$ cat src/rtl/predictor_gshare_bht.sv
// Two-level branch predictor: a table of saturating counters indexed by the fetch PC
// combined with a speculative global history register.
//
// Ports:
//   cpu_clk, cpu_rstn         core clock, asynchronous active-low reset
//   flush_req                 re-initialise the counter table and clear the history
//   init_busy                 high while the table-initialisation sweep runs
//   pred_req, next_pc         fetch consumes a prediction for next_pc this cycle
//   pred_taken, pred_counter  predicted direction and raw counter (forced 0 while busy)
//   pred_ghr                  history used for this prediction, travels with the branch
//   branch_*_ex               EX-stage resolution: valid, taken, predicted, PC, GHR snapshot
//   mispredict_ex             resolved direction differs from the predicted one
module predictor_gshare_bht #(
  parameter int unsigned ENTRY_NUM  = 256,
  parameter int unsigned IDX_WIDTH  = $clog2(ENTRY_NUM),
  parameter int unsigned GHR_WIDTH  = 8,
  parameter int unsigned CNT_WIDTH  = 2,
  parameter int unsigned INDEX_MODE = 1,
  parameter int unsigned ADDR_WIDTH = 32
) (
  input  logic                  cpu_clk,
  input  logic                  cpu_rstn,
  input  logic                  flush_req,
  output logic                  init_busy,
  input  logic                  pred_req,
  input  logic [ADDR_WIDTH-1:0] next_pc,
  output logic                  pred_taken,
  output logic [CNT_WIDTH-1:0]  pred_counter,
  output logic [GHR_WIDTH-1:0]  pred_ghr,
  input  logic                  branch_ex,
  input  logic                  branch_taken_ex,
  input  logic                  branch_pred_ex,
  input  logic [ADDR_WIDTH-1:0] branch_pc_ex,
  input  logic [GHR_WIDTH-1:0]  branch_ghr_ex,
  output logic                  mispredict_ex
);

  typedef enum logic {StInit, StIdle} state_e;

  localparam logic [CNT_WIDTH-1:0] Wnt     = {1'b0, {(CNT_WIDTH-1){1'b1}}};
  localparam logic [CNT_WIDTH-1:0] Cmax    = {CNT_WIDTH{1'b1}};
  localparam logic [IDX_WIDTH-1:0] LastIdx = IDX_WIDTH'(ENTRY_NUM - 1);

  state_e                state_q, state_d;
  logic [IDX_WIDTH-1:0]  init_idx_q, init_idx_d;
  logic [GHR_WIDTH-1:0]  spec_ghr_q, spec_ghr_d;
  logic [CNT_WIDTH-1:0]  cnt_mem [ENTRY_NUM];

  logic [IDX_WIDTH-1:0]  ridx, widx, mem_widx;
  logic [CNT_WIDTH-1:0]  rd_cnt, wr_cur, upd_cnt, mem_wdata;
  logic                  mem_we;
  logic [GHR_WIDTH:0]    ghr_shift, ghr_repair;
  logic                  unused_pc_bits;

  // Mode 0 places the history above the low PC bits; mode 1 folds it into them (gshare).
  function automatic logic [IDX_WIDTH-1:0] calc_idx(input logic [ADDR_WIDTH-1:0] pc,
                                                    input logic [GHR_WIDTH-1:0]  ghr);
    logic [IDX_WIDTH-1:0] pc_bits;
    logic [IDX_WIDTH-1:0] ghr_ext;
    pc_bits = pc[IDX_WIDTH+1:2];
    ghr_ext = IDX_WIDTH'(ghr);
    if (INDEX_MODE == 0) begin
      return (ghr_ext << (IDX_WIDTH - GHR_WIDTH)) |
             (pc_bits & ({IDX_WIDTH{1'b1}} >> GHR_WIDTH));
    end else begin
      return pc_bits ^ ghr_ext;
    end
  endfunction

  assign unused_pc_bits = ^{next_pc[ADDR_WIDTH-1:IDX_WIDTH+2], next_pc[1:0],
                            branch_pc_ex[ADDR_WIDTH-1:IDX_WIDTH+2], branch_pc_ex[1:0]};

  // Read path
  assign ridx          = calc_idx(next_pc, spec_ghr_q);
  assign rd_cnt        = cnt_mem[ridx];
  assign init_busy     = (state_q == StInit);
  assign pred_counter  = init_busy ? '0 : rd_cnt;
  assign pred_taken    = pred_counter[CNT_WIDTH-1];
  assign pred_ghr      = spec_ghr_q;
  assign mispredict_ex = branch_ex && (branch_taken_ex != branch_pred_ex);

  // Update path: same hash on the snapshot so the update lands where the prediction came from
  assign widx   = calc_idx(branch_pc_ex, branch_ghr_ex);
  assign wr_cur = cnt_mem[widx];

  always_comb begin
    upd_cnt = wr_cur;
    if (branch_taken_ex) begin
      if (wr_cur != Cmax) upd_cnt = wr_cur + 1'b1;
    end else begin
      if (wr_cur != '0) upd_cnt = wr_cur - 1'b1;
    end
  end

  // Extra MSB is dropped, which also covers the single-bit history case
  assign ghr_shift  = {spec_ghr_q, pred_taken};
  assign ghr_repair = {branch_ghr_ex, branch_taken_ex};

  always_comb begin
    state_d    = state_q;
    init_idx_d = init_idx_q;
    spec_ghr_d = spec_ghr_q;
    mem_we     = 1'b0;
    mem_widx   = init_idx_q;
    mem_wdata  = Wnt;

    case (state_q)
      StInit: begin
        mem_we     = 1'b1;
        // Power-of-two depth: the index wraps back to 0 on the final write
        init_idx_d = init_idx_q + 1'b1;
        if (init_idx_q == LastIdx) state_d = StIdle;
      end
      StIdle: begin
        if (branch_ex && !flush_req) begin
          mem_we    = 1'b1;
          mem_widx  = widx;
          mem_wdata = upd_cnt;
        end
        if (mispredict_ex) begin
          spec_ghr_d = ghr_repair[GHR_WIDTH-1:0];
        end else if (pred_req) begin
          spec_ghr_d = ghr_shift[GHR_WIDTH-1:0];
        end
      end
      default: state_d = StInit;
    endcase

    if (flush_req) begin
      state_d    = StInit;
      init_idx_d = '0;
      spec_ghr_d = '0;
    end
  end

  always_ff @(posedge cpu_clk or negedge cpu_rstn) begin
    if (!cpu_rstn) begin
      state_q    <= StInit;
      init_idx_q <= '0;
      spec_ghr_q <= '0;
    end else begin
      state_q    <= state_d;
      init_idx_q <= init_idx_d;
      spec_ghr_q <= spec_ghr_d;
    end
  end

  // Counter array has no reset; the sweep establishes its contents
  always_ff @(posedge cpu_clk) begin
    if (mem_we) cnt_mem[mem_widx] <= mem_wdata;
  end

endmodule

$ cat config.mk
export PLATFORM = asap7
export DESIGN_NAME = predictor_gshare_bht
export DESIGN_NICKNAME = d
export VERILOG_FILES = /design/src/rtl/predictor_gshare_bht.sv
export SDC_FILE = /design/constraint.sdc
export NUM_CORES = 1
export LEC_CHECK = 0
export BUFFER_PORTS_ARGS = -buffer_cell BUFx2_ASAP7_75t_R
export CAP_MARGIN = 10
export CORE_ASPECT_RATIO = 1.5
export CORE_MARGIN = 1.2
export CORE_UTILIZATION = 50
export CORNER = TC
export CTS_CLUSTER_SIZE = 40
export DETAILED_ROUTE_END_ITERATION = 12
export PLACE_DENSITY = 0.71
export SETUP_SLACK_MARGIN = 15.0
export SYNTH_ARGS = -nofsm -noshare
export SYNTH_HDL_FRONTEND = slang
export SYNTH_SLANG_ARGS = --single-unit
$ cat constraint.sdc
# times in ps, capacitances in fF
create_clock -name cpu_clk -period 540 [get_ports cpu_clk]
set_clock_uncertainty 15 [all_clocks]
set_input_delay 81 -clock cpu_clk [delete_from_list [all_inputs] [get_ports cpu_clk]]
set_output_delay 81 -clock cpu_clk [all_outputs]
set_load 3 [all_outputs]
# Word level (Yosys, flattened, before mapping)
# Memory sizes are Yosys's and may differ from the RTL's.
# Cells that the tools add are included.
[op_classes] addsub=3 n_eq_ne=4 mux=21 n_bitwise=3 reduce_logical=7
[op_table] cell="two-way mux 8 bit" n=8
[op_table] cell="XOR 8 bit" n=2
[op_table] cell="two-way mux 2 bit" n=6
[op_table] cell="adder 8 x 1 -> 8 bit (second input constant)" n=1
[op_table] cell="equality test 8 bit (second input constant)" n=1
[op_table] cell="two-way mux 1 bit" n=6
[op_table] cell="inequality test 2 bit (second input constant)" n=2
[op_table] cell="nonzero test 2 bit" n=2
[op_table] cell="nonzero test 3 bit" n=1
[op_table] cell="adder 2 x 1 -> 2 bit (second input constant)" n=1
[op_table] cell="logical AND 1 bit" n=2
[op_table] cell="one-hot mux 1 bit (2 select lines)" n=1
[op_table] cell="AND reduction 2 bit" n=1
[op_table] cell="subtractor 2 x 1 -> 2 bit (second input constant)" n=1
[op_table] cell="zero test 1 bit" n=1
[op_table] cell="inequality test 1 bit" n=1
[op_table] cell="NOT 1 bit" n=1
[totals] reg_bits=17 ramBits=512 inputBits=79 out_inout_bits=13 memories=1
[mem_list] memory="cnt_mem" depth=256 width=2 read_ports=2 rd_ports_with_merged_regs=0 wr=1 line_no="47" rtl="logic [CNT_WIDTH-1:0] cnt_mem [ENTRY_NUM];"

# Longest topological paths before layout
# Gate-level depths: netlist of run 1.
# An unclocked memory read counts as a cell.
[logic_depth] word_depth=7 mapped_depth=14 mapped_depth_nobuf=10

# Worst setup path before layout of run 1
# No wires, ideal clock.
[synth_timing] path_type="input port to output port" startpoint="input port next_pc[2]" endpoint="output port pred_counter[0]" arrival_time_ps=457.4 required_ps=444.0 slack_ps=-13.4 path_stages=13 cell_sequence="XNOR2x2 BUFx2 BUFx2 BUFx2 BUFx2 AND2x2 AO21x1 AO21x1 OA211x2 OR3x1 NAND3x1 AO31x2 OA211x2"
[synth_between] elab_chain_len=3
[synth_lines] item="from (decl)" line_no="26" rtl="input logic [ADDR_WIDTH-1:0] next_pc,"
[synth_lines] item="XOR 8 bit" line_no="66" rtl="return pc_bits ^ ghr_ext;"
[synth_lines] item="memory read (256 x 2 bit)"
[synth_lines] item="two-way mux 2 bit" line_no="77" rtl="assign pred_counter = init_busy ? '0 : rd_cnt;"
[synth_lines] item="to (decl)" line_no="28" rtl="output logic [CNT_WIDTH-1:0] pred_counter,"
# No other way between the ends.

# Worst setup path after layout of run 1
[layout_timing] startpoint="register spec_ghr_q[0] (netlist: pred_ghr[0])" endpoint="output port pred_taken"
[layout_between] elab_chain_len=3
[layout_lines] item="from (decl)" line_no="46" rtl="logic [GHR_WIDTH-1:0] spec_ghr_q, spec_ghr_d;"
[layout_lines] item="from (signal assigned)" line_no="144" rtl="spec_ghr_q <= spec_ghr_d;"
[layout_lines] item="XOR 8 bit" line_no="66"
[layout_lines] item="memory read (256 x 2 bit)"
[layout_lines] item="two-way mux 2 bit" line_no="77"
[layout_lines] item="to (decl)" line_no="27" rtl="output logic pred_taken,"
# No other way between the ends.

==> summary.txt, run 1 <==
Logic synthesis
  – Dominant cells by area after synthesis: DFFHQNx1 30%, NAND2x1 15%, OA21x2 11%
  – Post-synthesis adder-cell area fraction: 0.0261%
  – Post-synthesis xor/xnor area fraction: 1.02%
  – Seq/Total Area, Yosys: 30.9%
  – Synth warn: 1
  – Simple-gate share of the synthesized area: 32.0%
  – Avg Cell Area, Syn: 0.117 sq um
  – Cells after Synth: 4297
  – Yosys top cell area share: 29.6%
  – Combinational family with the most area after synthesis: simple AND/OR/NAND/NOR gates
  – Synth cell types: 39
  – Area fraction in compound gates after synthesis: 28.4%
  – Synth Register Bits: 529
  – Area leader, netlist: DFFHQNx1
  – Synthesized cell area: 504 sq um

Outcome
  – Status: finished, violations left
  – Failing checks: setup timing

Global route
  – GRT Total Usage: 14.2%
  – Largest net degree at the start of global routing: 108
  – Vias in the first global route: 35079
  – First-pass GRT wire length: 20800 um
  – GR Overflow Total: 0

Critical path
  – CP max-delay cell: DFFASRHQNx1
  – Crit path max-delay family: simple AND/OR/NAND/NOR gates
  – CP endpoint: pred_taken
  – Most frequent CP cell: OA211x2
  – Slack of the worst reg-to-reg path: -14 ps
  – Required @ worst endpoint: 444 ps
  – Worst path cell trace: XOR2x2 > BUFx4f > BUFx10 > NAND2x1 > OA211x2 > OR3x1 > AND4x1 > OR4x1 > OA211x2 > AO211x2 > BUFx2
  – Crit Path Class: reg -> out
  – FF-to-FF End: pred_ghr[0]$_DFFE_PN0P_
  – WP depth: 11
  – Worst R2R Path Depth: 13
  – Critical path peak fanout: 38
  – Worst R2R Start: pred_ghr[0]$_DFFE_PN0P_
  – Setup crit start: pred_ghr[0]$_DFFE_PN0P_
  – Worst Setup End Kind: primary output
  – CP startpoint kind: flop
  – Worst Path Buf+Inv: 3
  – CP max stage delay: 72 ps
  – Critical Path AT: 590 ps

Floorplan
  – IO Pins: 92
  – Chip Height: 41.3 um
  – Placeable Area: 999 sq um
  – Core Rows: 143
  – Initial core utilization: 50.4%
  – Die area: 1170 sq um
  – Die span in x: 28.3 um

Routing
  – Routed wire length: 14500 um
  – Vias/cell: 8.61
  – DRT antenna net count: 0
  – Detailed-route DRC error count: 0
  – M2 Wirelength: 4550 um
  – M3 wire len: 7610 um
  – Vias: 40408
  – Iteration-0 DRC Markers: 1059
  – Pre-Repair DR Iteration Count: 6
  – Wire length on M4: 1860 um
  – Per-cell routed wire length: 3.08 um

Clocking
  – CTS Buf Count: 27
  – H-tree level count: 1
  – Clk buf depth: 3
  – Worst-skew pair later-pin latency: 108 ps
  – Clock Sink Count: 529
  – Root Buffer: BUFx8
  – CTS clk-pin slew, worst paths: 21 ps
  – CTS tree: built

Placement
  – Final Wtd Congestion: 0.631
  – Pre-CTS WS: -57.2 ps
  – Port bufs: 43
  – Dpl hpwl: 10000 um

STA
  – Minimum clock period: 686 ps
  – Number of setup violations in the final report: 4
  – Fmax: 1.46 GHz
  – Worst-Margin Slew: 204 ps
  – Worst slew margin: 36.3%
  – Worst Hold Slack: 1.51 ps
  – Final worst setup slack: -146 ps
  – Hold Vio Cnt, Final: 0
  – Setup TNS: -453 ps
  – Fin. max-slew vios: 0
  – RSZ-0062 raised after global routing: true
  – Tcrit/Tclk final: 127%

Layout
  – Multi-input gate area in the final layout: 310 sq um
  – Commonest non-fill, non-tap cells in the layout: 875 x NAND2x1, 535 x OA21x2, 512 x DFFHQNx1
  – Diode count: 0
  – FILL cells: 5424
  – Share of cells above drive strength 1: 46.2%
  – Register area: 156 sq um
  – Commonest non-fill, non-tap cell in the layout: NAND2x1
  – Nets: 4394
  – Area grow syn2layout: 6.10%

Pwr
  – Total power: 2.60 mW
  – Pleak: 560 nW
  – Peak supply drop: 3730 uV
  – Power per cell area: 4860 nW/um^2

Worst hold path
  – Hold WC Path Type: in -> async

Flow run
  – MaxCap Viol Count: 0
==> worst min-delay path by stage <==
stage / depth (start not counted) / slack (ps) / end / from
5_1_grt: 3 / 0.6 / init_idx_q[3]$_DFFE_PN0P_ / cpu_rstn
3_3_place_gp: 2 / 50 / cnt_mem[82][1]$_DFFE_PP_ / cnt_mem[82][1]$_DFFE_PP_
6_report: 3 / 2 / init_idx_q[4]$_DFFE_PN0P_ / cpu_rstn
4_1_cts: 3 / 0.1 / init_idx_q[3]$_DFFE_PN0P_ / cpu_rstn
2_1_floorplan: 0 / 45 / init_idx_q[0]$_DFFE_PN0P_ / cpu_rstn
3_5_place_dp: 2 / 50 / cnt_mem[79][1]$_DFFE_PP_ / cnt_mem[79][1]$_DFFE_PP_
==> worst register-to-register path, stage by stage (launching register included) <==
cell,delay [ps]
DFFASRHQNx1,72
XOR2x2,64
BUFx4f,40
BUFx10,31
NAND2x1,38
OA211x2,39
OR3x1,32
AND4x1,21
OR4x1,52
OA211x2,44
AO211x2,30
BUFx3,22
AO32x1,28
AO21x1,23
==> cell families after synthesis <==
kind of cell,Yosys count
AND/OR/NAND/NOR,1837
AO/OA/AOI/OAI,1323
buffers and inverters,574
flip-flops,529
XOR/XNOR,32
adder cells (fa/ha/maj),1
other,1
==> layout make-up <==
type	count	area share, %
clock inverters	8	0.254
repair buffers	342	6.83
multi-input cells	3193	57.9
clock buffers	41	2.06
tie cells	17	0.139
well taps	358	1.95
inverters	205	1.68
flip-flops and latches	529	29.1
==> per-layer routing <==
layer,global-route usage [%],vias up,share of wire (%)
M1,-,14724,-
M2,31.0,22289,31
M3,32.2,3062,53
M5,2.68,14,2.9
M6,0.0106,8,0.083
M4,2.40,311,13
M7,0.109,-,0.12
==> what timing repair did <==
action,in CTS,in global routing
gates cloned,0,1
hold buffers,4,0
endpoints found under the hold margin,19,0
setup buffers,0,0
setup endpoints to repair,4,4
pin swaps,0,2
gates resized for setup,1,4
==> registers in the layout, summed over array words and instances (netlist names) <==
register	flops
init_idx_q	8
state_q	1
cnt_mem	512
pred_ghr	8
==> report_power, final <==
part | switching (mW) | total (mW) | internal [mW] | leakage, nW
combinational | 0.319 | 0.568 | 0.249 | 431
sequential | 0.0105 | 1.16 | 1.15 | 111
clock | 0.430 | 0.867 | 0.437 | 18.0
total | 0.759 | 2.60 | 1.84 | 560
==> cells in the mapped netlist (all sizes together) <==
master,instances
AND2,351
AND3,35
AND4,11
AND5,1
AO21,272
AO211,1
AO22,1
AO221,16
AO31,1
AO32,14
AO33,6
AOI21,34
AOI211,4
AOI22,1
AOI221,2
BUF,369
DFFASRHQN,17
DFFHQN,512
INV,205
MAJ,1
NAND2,875
NAND3,2
NOR2,21
OA21,535
OA211,319
OA22,4
OA33,92
OAI21,9
OAI22,12
OR2,271
OR3,258
OR4,10
OR5,2
TIEHI,1
XNOR2,17
XOR2,15
==> stage by stage <==
| stage | area [sq um] | cells | util (%) |
|---|---|---|---|
| final | 534 | 4693 | 53.5 |
| after global routing | 534 | 4693 | 53.5 |
| after CTS | 534 | 4692 | 53.5 |
| after detailed placement | 521 | 4639 | 52.2 |
| after global placement | 521 | 4639 | 52.2 |
| after floorplan | 505 | 4313 | - |
Power figures use the tool's default switching activity.
==> run 2: changes to the inputs <==
- clock period: 540 -> 570 ps (I/O delays scaled with it)
==> summary.txt, run 2 (synthesized netlist as in run 1, its figures left out) <==
Pwr
  – Cell-internal power: 1.75 mW (-4.9%)
  – Pleak: 565 nW (+0.84%)
  – Sw frac: 29.0% (-0.21 points)
  – Combinational Power Share: 21.9% (about the same)
  – Sequential Power Share: 44.8% (about the same)
  – Clock power frac: 33.3% (about the same)
  – Peak supply drop: 3500 uV (-6.2%)
  – Power per cell area: 4590 nW/um^2 (-5.6%)
  – Sw Pwr: 714 uW (-5.9%)

Outcome
  – Failing checks: setup timing
  – Status: finished, violations left

Clocking
  – H-tree level count: 1 (unchanged)
  – Clock Sink Count: 529 (unchanged)
  – Worst-skew pair later-pin latency: 107 ps (about the same)
  – Clk buf depth: 3 (unchanged)
  – CTS clk-pin slew, worst paths: 20 ps (about the same)
  – Root Buffer: BUFx8
  – CTS tree: built
  – CTS Buf Count: 27 (unchanged)

Critical path
  – Critical Path AT: 588 ps (-3 ps)
  – Worst Setup End Kind: primary output
  – Worst path cell trace: BUFx3 > XNOR2x2 > BUFx6f > BUFx12f > BUFx12f > BUFx12f > NAND2x2 > AO21x1 > OA211x2 > OR3x1 > OA21x2 > AO21x1 > OA211x2 > AO31x2 > OA211x2 > BUFx6f
  – CP max-delay cell: DFFASRHQNx1
  – Worst R2R Path Depth: 13 (unchanged)
  – Crit Path Class: reg -> out
  – Slack of the worst reg-to-reg path: 24 ps (+37 ps)
  – CP max stage delay: 65 ps (-7 ps)
  – Critical path peak fanout: 8 (-79%)
  – Worst R2R Start: pred_ghr[0]$_DFFE_PN0P_
  – Required @ worst endpoint: 470 ps (+25 ps)
  – FF-to-FF End: pred_ghr[0]$_DFFE_PN0P_
  – CP startpoint kind: flop

Routing
  – Vias/cell: 8.57 (-0.42%)
  – Vias: 40348 (-0.15%)
  – Detailed-route DRC error count: 0 (unchanged)
  – Routed wire length: 14600 um (+1.0%)
  – Per-cell routed wire length: 3.11 um (+0.73%)
  – DRT antenna net count: 0 (unchanged)
  – Iteration-0 DRC Markers: 985 (-7.0%)
  – Pre-Repair DR Iteration Count: 5 (-1)

Layout
  – Area grow syn2layout: 6.57%
  – Nets: 4407 (+0.30%)
  – Register name with the most flops: cnt_mem
  – Post-route design area: 537 sq um (+0.44%)
  – Diode count: 0 (unchanged)
  – Share of cells above drive strength 1: 46.4% (+0.18 points)
  – Commonest non-fill, non-tap cells in the layout: 874 x NAND2x1, 535 x OA21x2, 512 x DFFHQNx1
  – Largest register FFs: 512 (unchanged)
  – Commonest non-fill, non-tap cell in the layout: NAND2x1
  – Final core utilization: 53.7% (+0.24 points)

Placement
  – Final Wtd Congestion: 0.623 (-1.3%)
  – Placed Area: 521 sq um (-0.15%)
  – Dpl hpwl: 9940 um (-0.83%)
  – Port bufs: 43 (unchanged)
  – Pre-CTS WS: -47.5 ps (+9.65 ps)

Floorplan
  – Placeable Area: 999 sq um (unchanged)
  – Initial core utilization: 50.4% (unchanged)
  – Chip Height: 41.3 um (unchanged)
  – IO Pins: 92 (unchanged)
  – Die span in x: 28.3 um (unchanged)
  – Die area: 1170 sq um (unchanged)
  – Core Rows: 143 (unchanged)

STA
  – Worst-Margin Slew: 306 ps (+102 ps)
  – Hold Vio Cnt, Final: 0 (unchanged)
  – Final worst setup slack: -118 ps (+28.2 ps)
  – Tcrit/Tclk final: 121%
  – Fin. max-slew vios: 0 (unchanged)
  – Number of setup violations in the final report: 3 (-1)
  – Fmax: 1.45 GHz
  – RSZ-0062 raised after global routing: true
  – Minimum clock period: 688 ps
  – Worst slew margin: 4.43% (-32 points)

Worst hold path
  – Hold WC Path Type: in -> async

Global route
  – GR Overflow Total: 0 (unchanged)
  – GRT Total Usage: 14.5% (+0.21 points)
  – Vias in the first global route: 34615 (-1.3%)
  – First-pass GRT wire length: 20900 um (+0.82%)
  – Largest net degree at the start of global routing: 104 (-3.7%)

Flow run
  – MaxCap Viol Count: 0 (unchanged)
## run 2: changes by cell type in the layout (fill, tap and decap cells not counted), moves of 2 or more
cell	previous run	this run
BUFx4	0	2
BUFx12f	1	14
INVx3	5	1
BUFx10	10	8
BUFx4f	4	7
BUFx6f	109	102
BUFx3	178	186
INVx5	0	3
## run 2: timing repair
action,in CTS,in global routing
gates cloned,5,0
endpoints found under the hold margin,19,0
gates resized for setup,30,3
hold buffers,5,0
setup buffers,12,0
endpoints found under the setup margin,3,3
pin swaps,7,2
## run 2: per-stage QoR
step                      total power [mW]  hold slack (ps)  std cells  setup TNS [ps]
after global routing                  2.49             4.12       4706            -362
after global placement                1.66             50.5       4635          -10990
after floorplan                       1.51             49.0       4313               0
after CTS                             2.45            0.548       4706            -312
after detailed placement              1.66             50.1       4635          -11738
final                                 2.46             5.82       4706            -335
## run 2: cell type report
cell class | instances | area, sq um
sequential | 529 | 156
tap | 358 | 10.4
inverter | 205 | 8.97
clock buffer | 44 | 11.3
tie | 17 | 0.744
timing repair buffer | 355 | 39.4
fill | 5240 | 462
clock inverter | 5 | 0.496
multi-input combinational | 3193 | 310
## run 2: worst max-delay path, delay by kind of cell, from the launching register on
family	cells	cell delay, ps
buf+inv	6	133
compound gates	7	193
flops	1	65
simple gates	2	38
xor+xnor	1	38
## run 2: routing by layer
metal	wire, um	share of wire (%)	GRT usage (%)	vias up
M2	4700	32	32.3	22234
M6	11	0.075	0	4
M5	547	3.7	3.52	12
M3	7490	51	31.6	3037
M7	2	0.014	0	-
M4	1860	13	2.33	311
M1	-	-	-	14750
## run 2: worst max path at each step
| stage | slack, ps | cells past startpoint | from | to |
|---|---|---|---|---|
| 2_1_floorplan | 15 | 13 | next_pc[2] | pred_counter[0] |
| 3_3_place_gp | -42 | 15 | branch_ghr_ex[0] | cnt_mem[201][1]$_DFFE_PP_ |
| 3_5_place_dp | -48 | 14 | branch_ghr_ex[0] | cnt_mem[201][1]$_DFFE_PP_ |
| 4_1_cts | -109 | 15 | pred_ghr[0]$_DFFE_PN0P_ | pred_counter[0] |
| 5_1_grt | -128 | 16 | pred_ghr[0]$_DFFE_PN0P_ | pred_counter[0] |
| 6_report | -118 | 16 | pred_ghr[0]$_DFFE_PN0P_ | pred_counter[0] |
## run 2: power by group through the flow
stage                     Combinational [mW]  Sequential, mW  Clock, mW
after floorplan                        0.372            1.14          0
after global placement                 0.518            1.14          0
after detailed placement               0.518            1.14          0
after CTS                              0.529            1.10      0.815
after global routing                   0.549            1.10      0.844
final                                  0.539            1.10      0.821
==> run 3: changes to the inputs <==
- PLACE_DENSITY: 0.71 -> 0.68
- clock period: 570 -> 690 ps (I/O delays scaled with it)
==> summary.txt, run 3 (synthesized netlist as in run 1, its figures left out) <==
Outcome
  – Status: finished, violations left
  – Failing checks: setup timing

Clocking
  – H-tree level count: 1 (unchanged)
  – CTS clk-pin slew, worst paths: 20 ps (about the same)
  – CTS tree: built
  – Root Buffer: BUFx8
  – Clk buf depth: 3 (unchanged)
  – Clock Sink Count: 529 (unchanged)
  – CTS Buf Count: 28 (+3.7%)
  – Worst-skew pair later-pin latency: 108 ps (about the same)

Layout
  – Nets: 4258 (-3.4%)
  – Finished Layout Cells: 4559 (-3.1%)
  – Diode count: 0 (unchanged)
  – Post-route design area: 522 sq um (-2.6%)
  – Largest register FFs: 512 (unchanged)
  – Final core utilization: 52.3% (-1.4 points)
  – Commonest non-fill, non-tap cells in the layout: 874 x NAND2x1, 535 x OA21x2, 512 x DFFHQNx1
  – Register name with the most flops: cnt_mem
  – Share of cells above drive strength 1: 44.5% (-1.9 points)
  – Area grow syn2layout: 3.74%
  – Commonest non-fill, non-tap cell in the layout: NAND2x1

Floorplan
  – IO Pins: 92 (unchanged)
  – Chip Height: 41.3 um (unchanged)
  – Die area: 1170 sq um (unchanged)
  – Core Rows: 143 (unchanged)
  – Die span in x: 28.3 um (unchanged)
  – Initial core utilization: 50.4% (unchanged)
  – Placeable Area: 999 sq um (unchanged)

STA
  – Number of setup violations in the final report: 3 (unchanged)
  – Minimum clock period: 705 ps
  – Tcrit/Tclk final: 102%
  – Setup TNS: -39.6 ps (+295 ps)
  – Hold Vio Cnt, Final: 0 (unchanged)
  – Worst slew margin: 25.0% (+21 points)
  – Worst-Margin Slew: 240 ps (-65.8 ps)
  – Final worst setup slack: -14.9 ps (+103 ps)
  – Fin. max-slew vios: 0 (unchanged)
  – RSZ-0062 raised after global routing: true
  – Fmax: 1.42 GHz

Global route
  – GR Overflow Total: 0 (unchanged)
  – Vias in the first global route: 33898 (-2.1%)
  – First-pass GRT wire length: 20700 um (-1.0%)
  – Largest net degree at the start of global routing: 109 (+4.8%)
  – GRT Total Usage: 14.3% (-0.14 points)

Critical path
  – Worst path cell trace: XOR2x2 > BUFx10 > NAND2x1 > OA33x2 > AO21x1 > AO21x1 > AND4x1 > AO211x2 > BUFx3
  – Worst Setup End Kind: primary output
  – Crit Path Class: reg -> out
  – CP max-delay cell: NAND2x1
  – Critical Path AT: 586 ps (about the same)
  – CP max stage delay: 89 ps (+23 ps)
  – Most frequent CP cell: AO21x1
  – Slack of the worst reg-to-reg path: 117 ps (+93 ps)
  – Worst R2R Path Depth: 8 (-5)
  – CP startpoint kind: flop
  – Required @ worst endpoint: 572 ps (+102 ps)
  – Critical path peak fanout: 33 (+25)

Placement
  – Placed Area: 505 sq um (-3.0%)
  – Final Wtd Congestion: 0.610 (-2.1%)
  – Port bufs: 43 (unchanged)
  – Dpl hpwl: 9180 um (-7.7%)
  – Cells after DPL: 4481 (-3.3%)

Routing
  – Iteration-0 DRC Markers: 1022 (+3.8%)
  – DRT antenna net count: 0 (unchanged)
  – Per-cell routed wire length: 3.19 um (+2.7%)
  – Detailed-route DRC error count: 0 (unchanged)
  – Routed wire length: 14500 um (-0.53%)
  – Vias/cell: 8.68 (+1.3%)
  – Pre-Repair DR Iteration Count: 5 (unchanged)
  – Vias: 39579 (-1.9%)

Flow run
  – MaxCap Viol Count: 0 (unchanged)

Pwr
  – Peak supply drop: 2880 uV (-18%)
  – Power per cell area: 3870 nW/um^2 (-16%)
  – Pleak: 542 nW (-4.0%)

Worst hold path
  – Hold WC Path Type: in -> async
## run 3: changes by cell type in the layout (fill, tap and decap cells not counted), moves of 6 or more
| cell | previous run | this run |
|---|---|---|
| INVx3 | 1 | 7 |
| AND2x4 | 0 | 6 |
| AND2x2 | 351 | 345 |
| BUFx3 | 186 | 86 |
| BUFx6f | 102 | 48 |
## run 3: final cells by class
cell class / count / area (sq um)
Multi-Input combinational cell: 3193 / 310
Tie cell: 17 / 0.744
Tap cell: 358 / 10.4
Inverter: 205 / 8.97
Timing Repair Buffer: 205 / 24.1
Sequential cell: 529 / 156
Clock buffer: 43 / 11.6
Fill cell: 5441 / 476
Clock inverter: 9 / 0.933
## run 3: worst max-delay path: cells and delay by family (launching register included)
family | cells | cell delay [ps]
compound gates | 4 | 138
simple gates | 2 | 122
flops | 1 | 71
buf+inv | 2 | 62
xor+xnor | 1 | 51
## run 3: routing by layer
metal	vias to the layer above	GRT usage [%]	routed length (um)
M1	14454	-	-
M3	2895	31.1	7460
M4	239	2.82	1830
M6	0	0	0
M2	21989	32.6	4890
M5	2	2.58	361
M7	-	0	0
## run 3: path summary, 6_finish.rpt
path	startpoint	end
worst max-delay path	pred_ghr[2]$_DFFE_PN0P_	pred_taken
worst min-delay path	cpu_rstn	init_idx_q[2]$_DFFE_PN0P_
worst max register to register	state_q$_DFF_PN0_	cnt_mem[163][1]$_DFFE_PP_
worst min register to register	cnt_mem[250][1]$_DFFE_PP_	cnt_mem[250][1]$_DFFE_PP_
max in group asynchronous	cpu_rstn	pred_ghr[4]$_DFFE_PN0P_
min in group cpu_clk	flush_req	init_idx_q[5]$_DFFE_PN0P_
## run 3: repair_timing
action / 4_1_cts / 5_1_grt
setup buffers: 13 / 5
hold buffers: 3 / 1
gates resized for setup: 32 / 9
endpoints found under the hold margin: 17 / 1
pin swaps: 11 / 15
gates cloned: 2 / 2
setup endpoints to repair: 3 / 3
## run 3: metrics by stage
stage | setup WS, ps | power, mW | hold WS, ps
2_1_floorplan | 91.6 | 1.25 | 49.0
3_3_place_gp | 34.6 | 1.34 | 50.5
3_5_place_dp | 28.7 | 1.34 | 50.2
4_1_cts | -5.81 | 2.01 | 0.758
5_1_grt | -18.7 | 2.05 | 10.5
6_report | -14.9 | 2.02 | 11.7
## run 3: report_power, final
group	internal, mW	switching [mW]	total, mW	leakage (nW)
clock network	0.358	0.340	0.698	18.8
logic	0.169	0.243	0.412	412
registers	0.902	0.00803	0.911	111
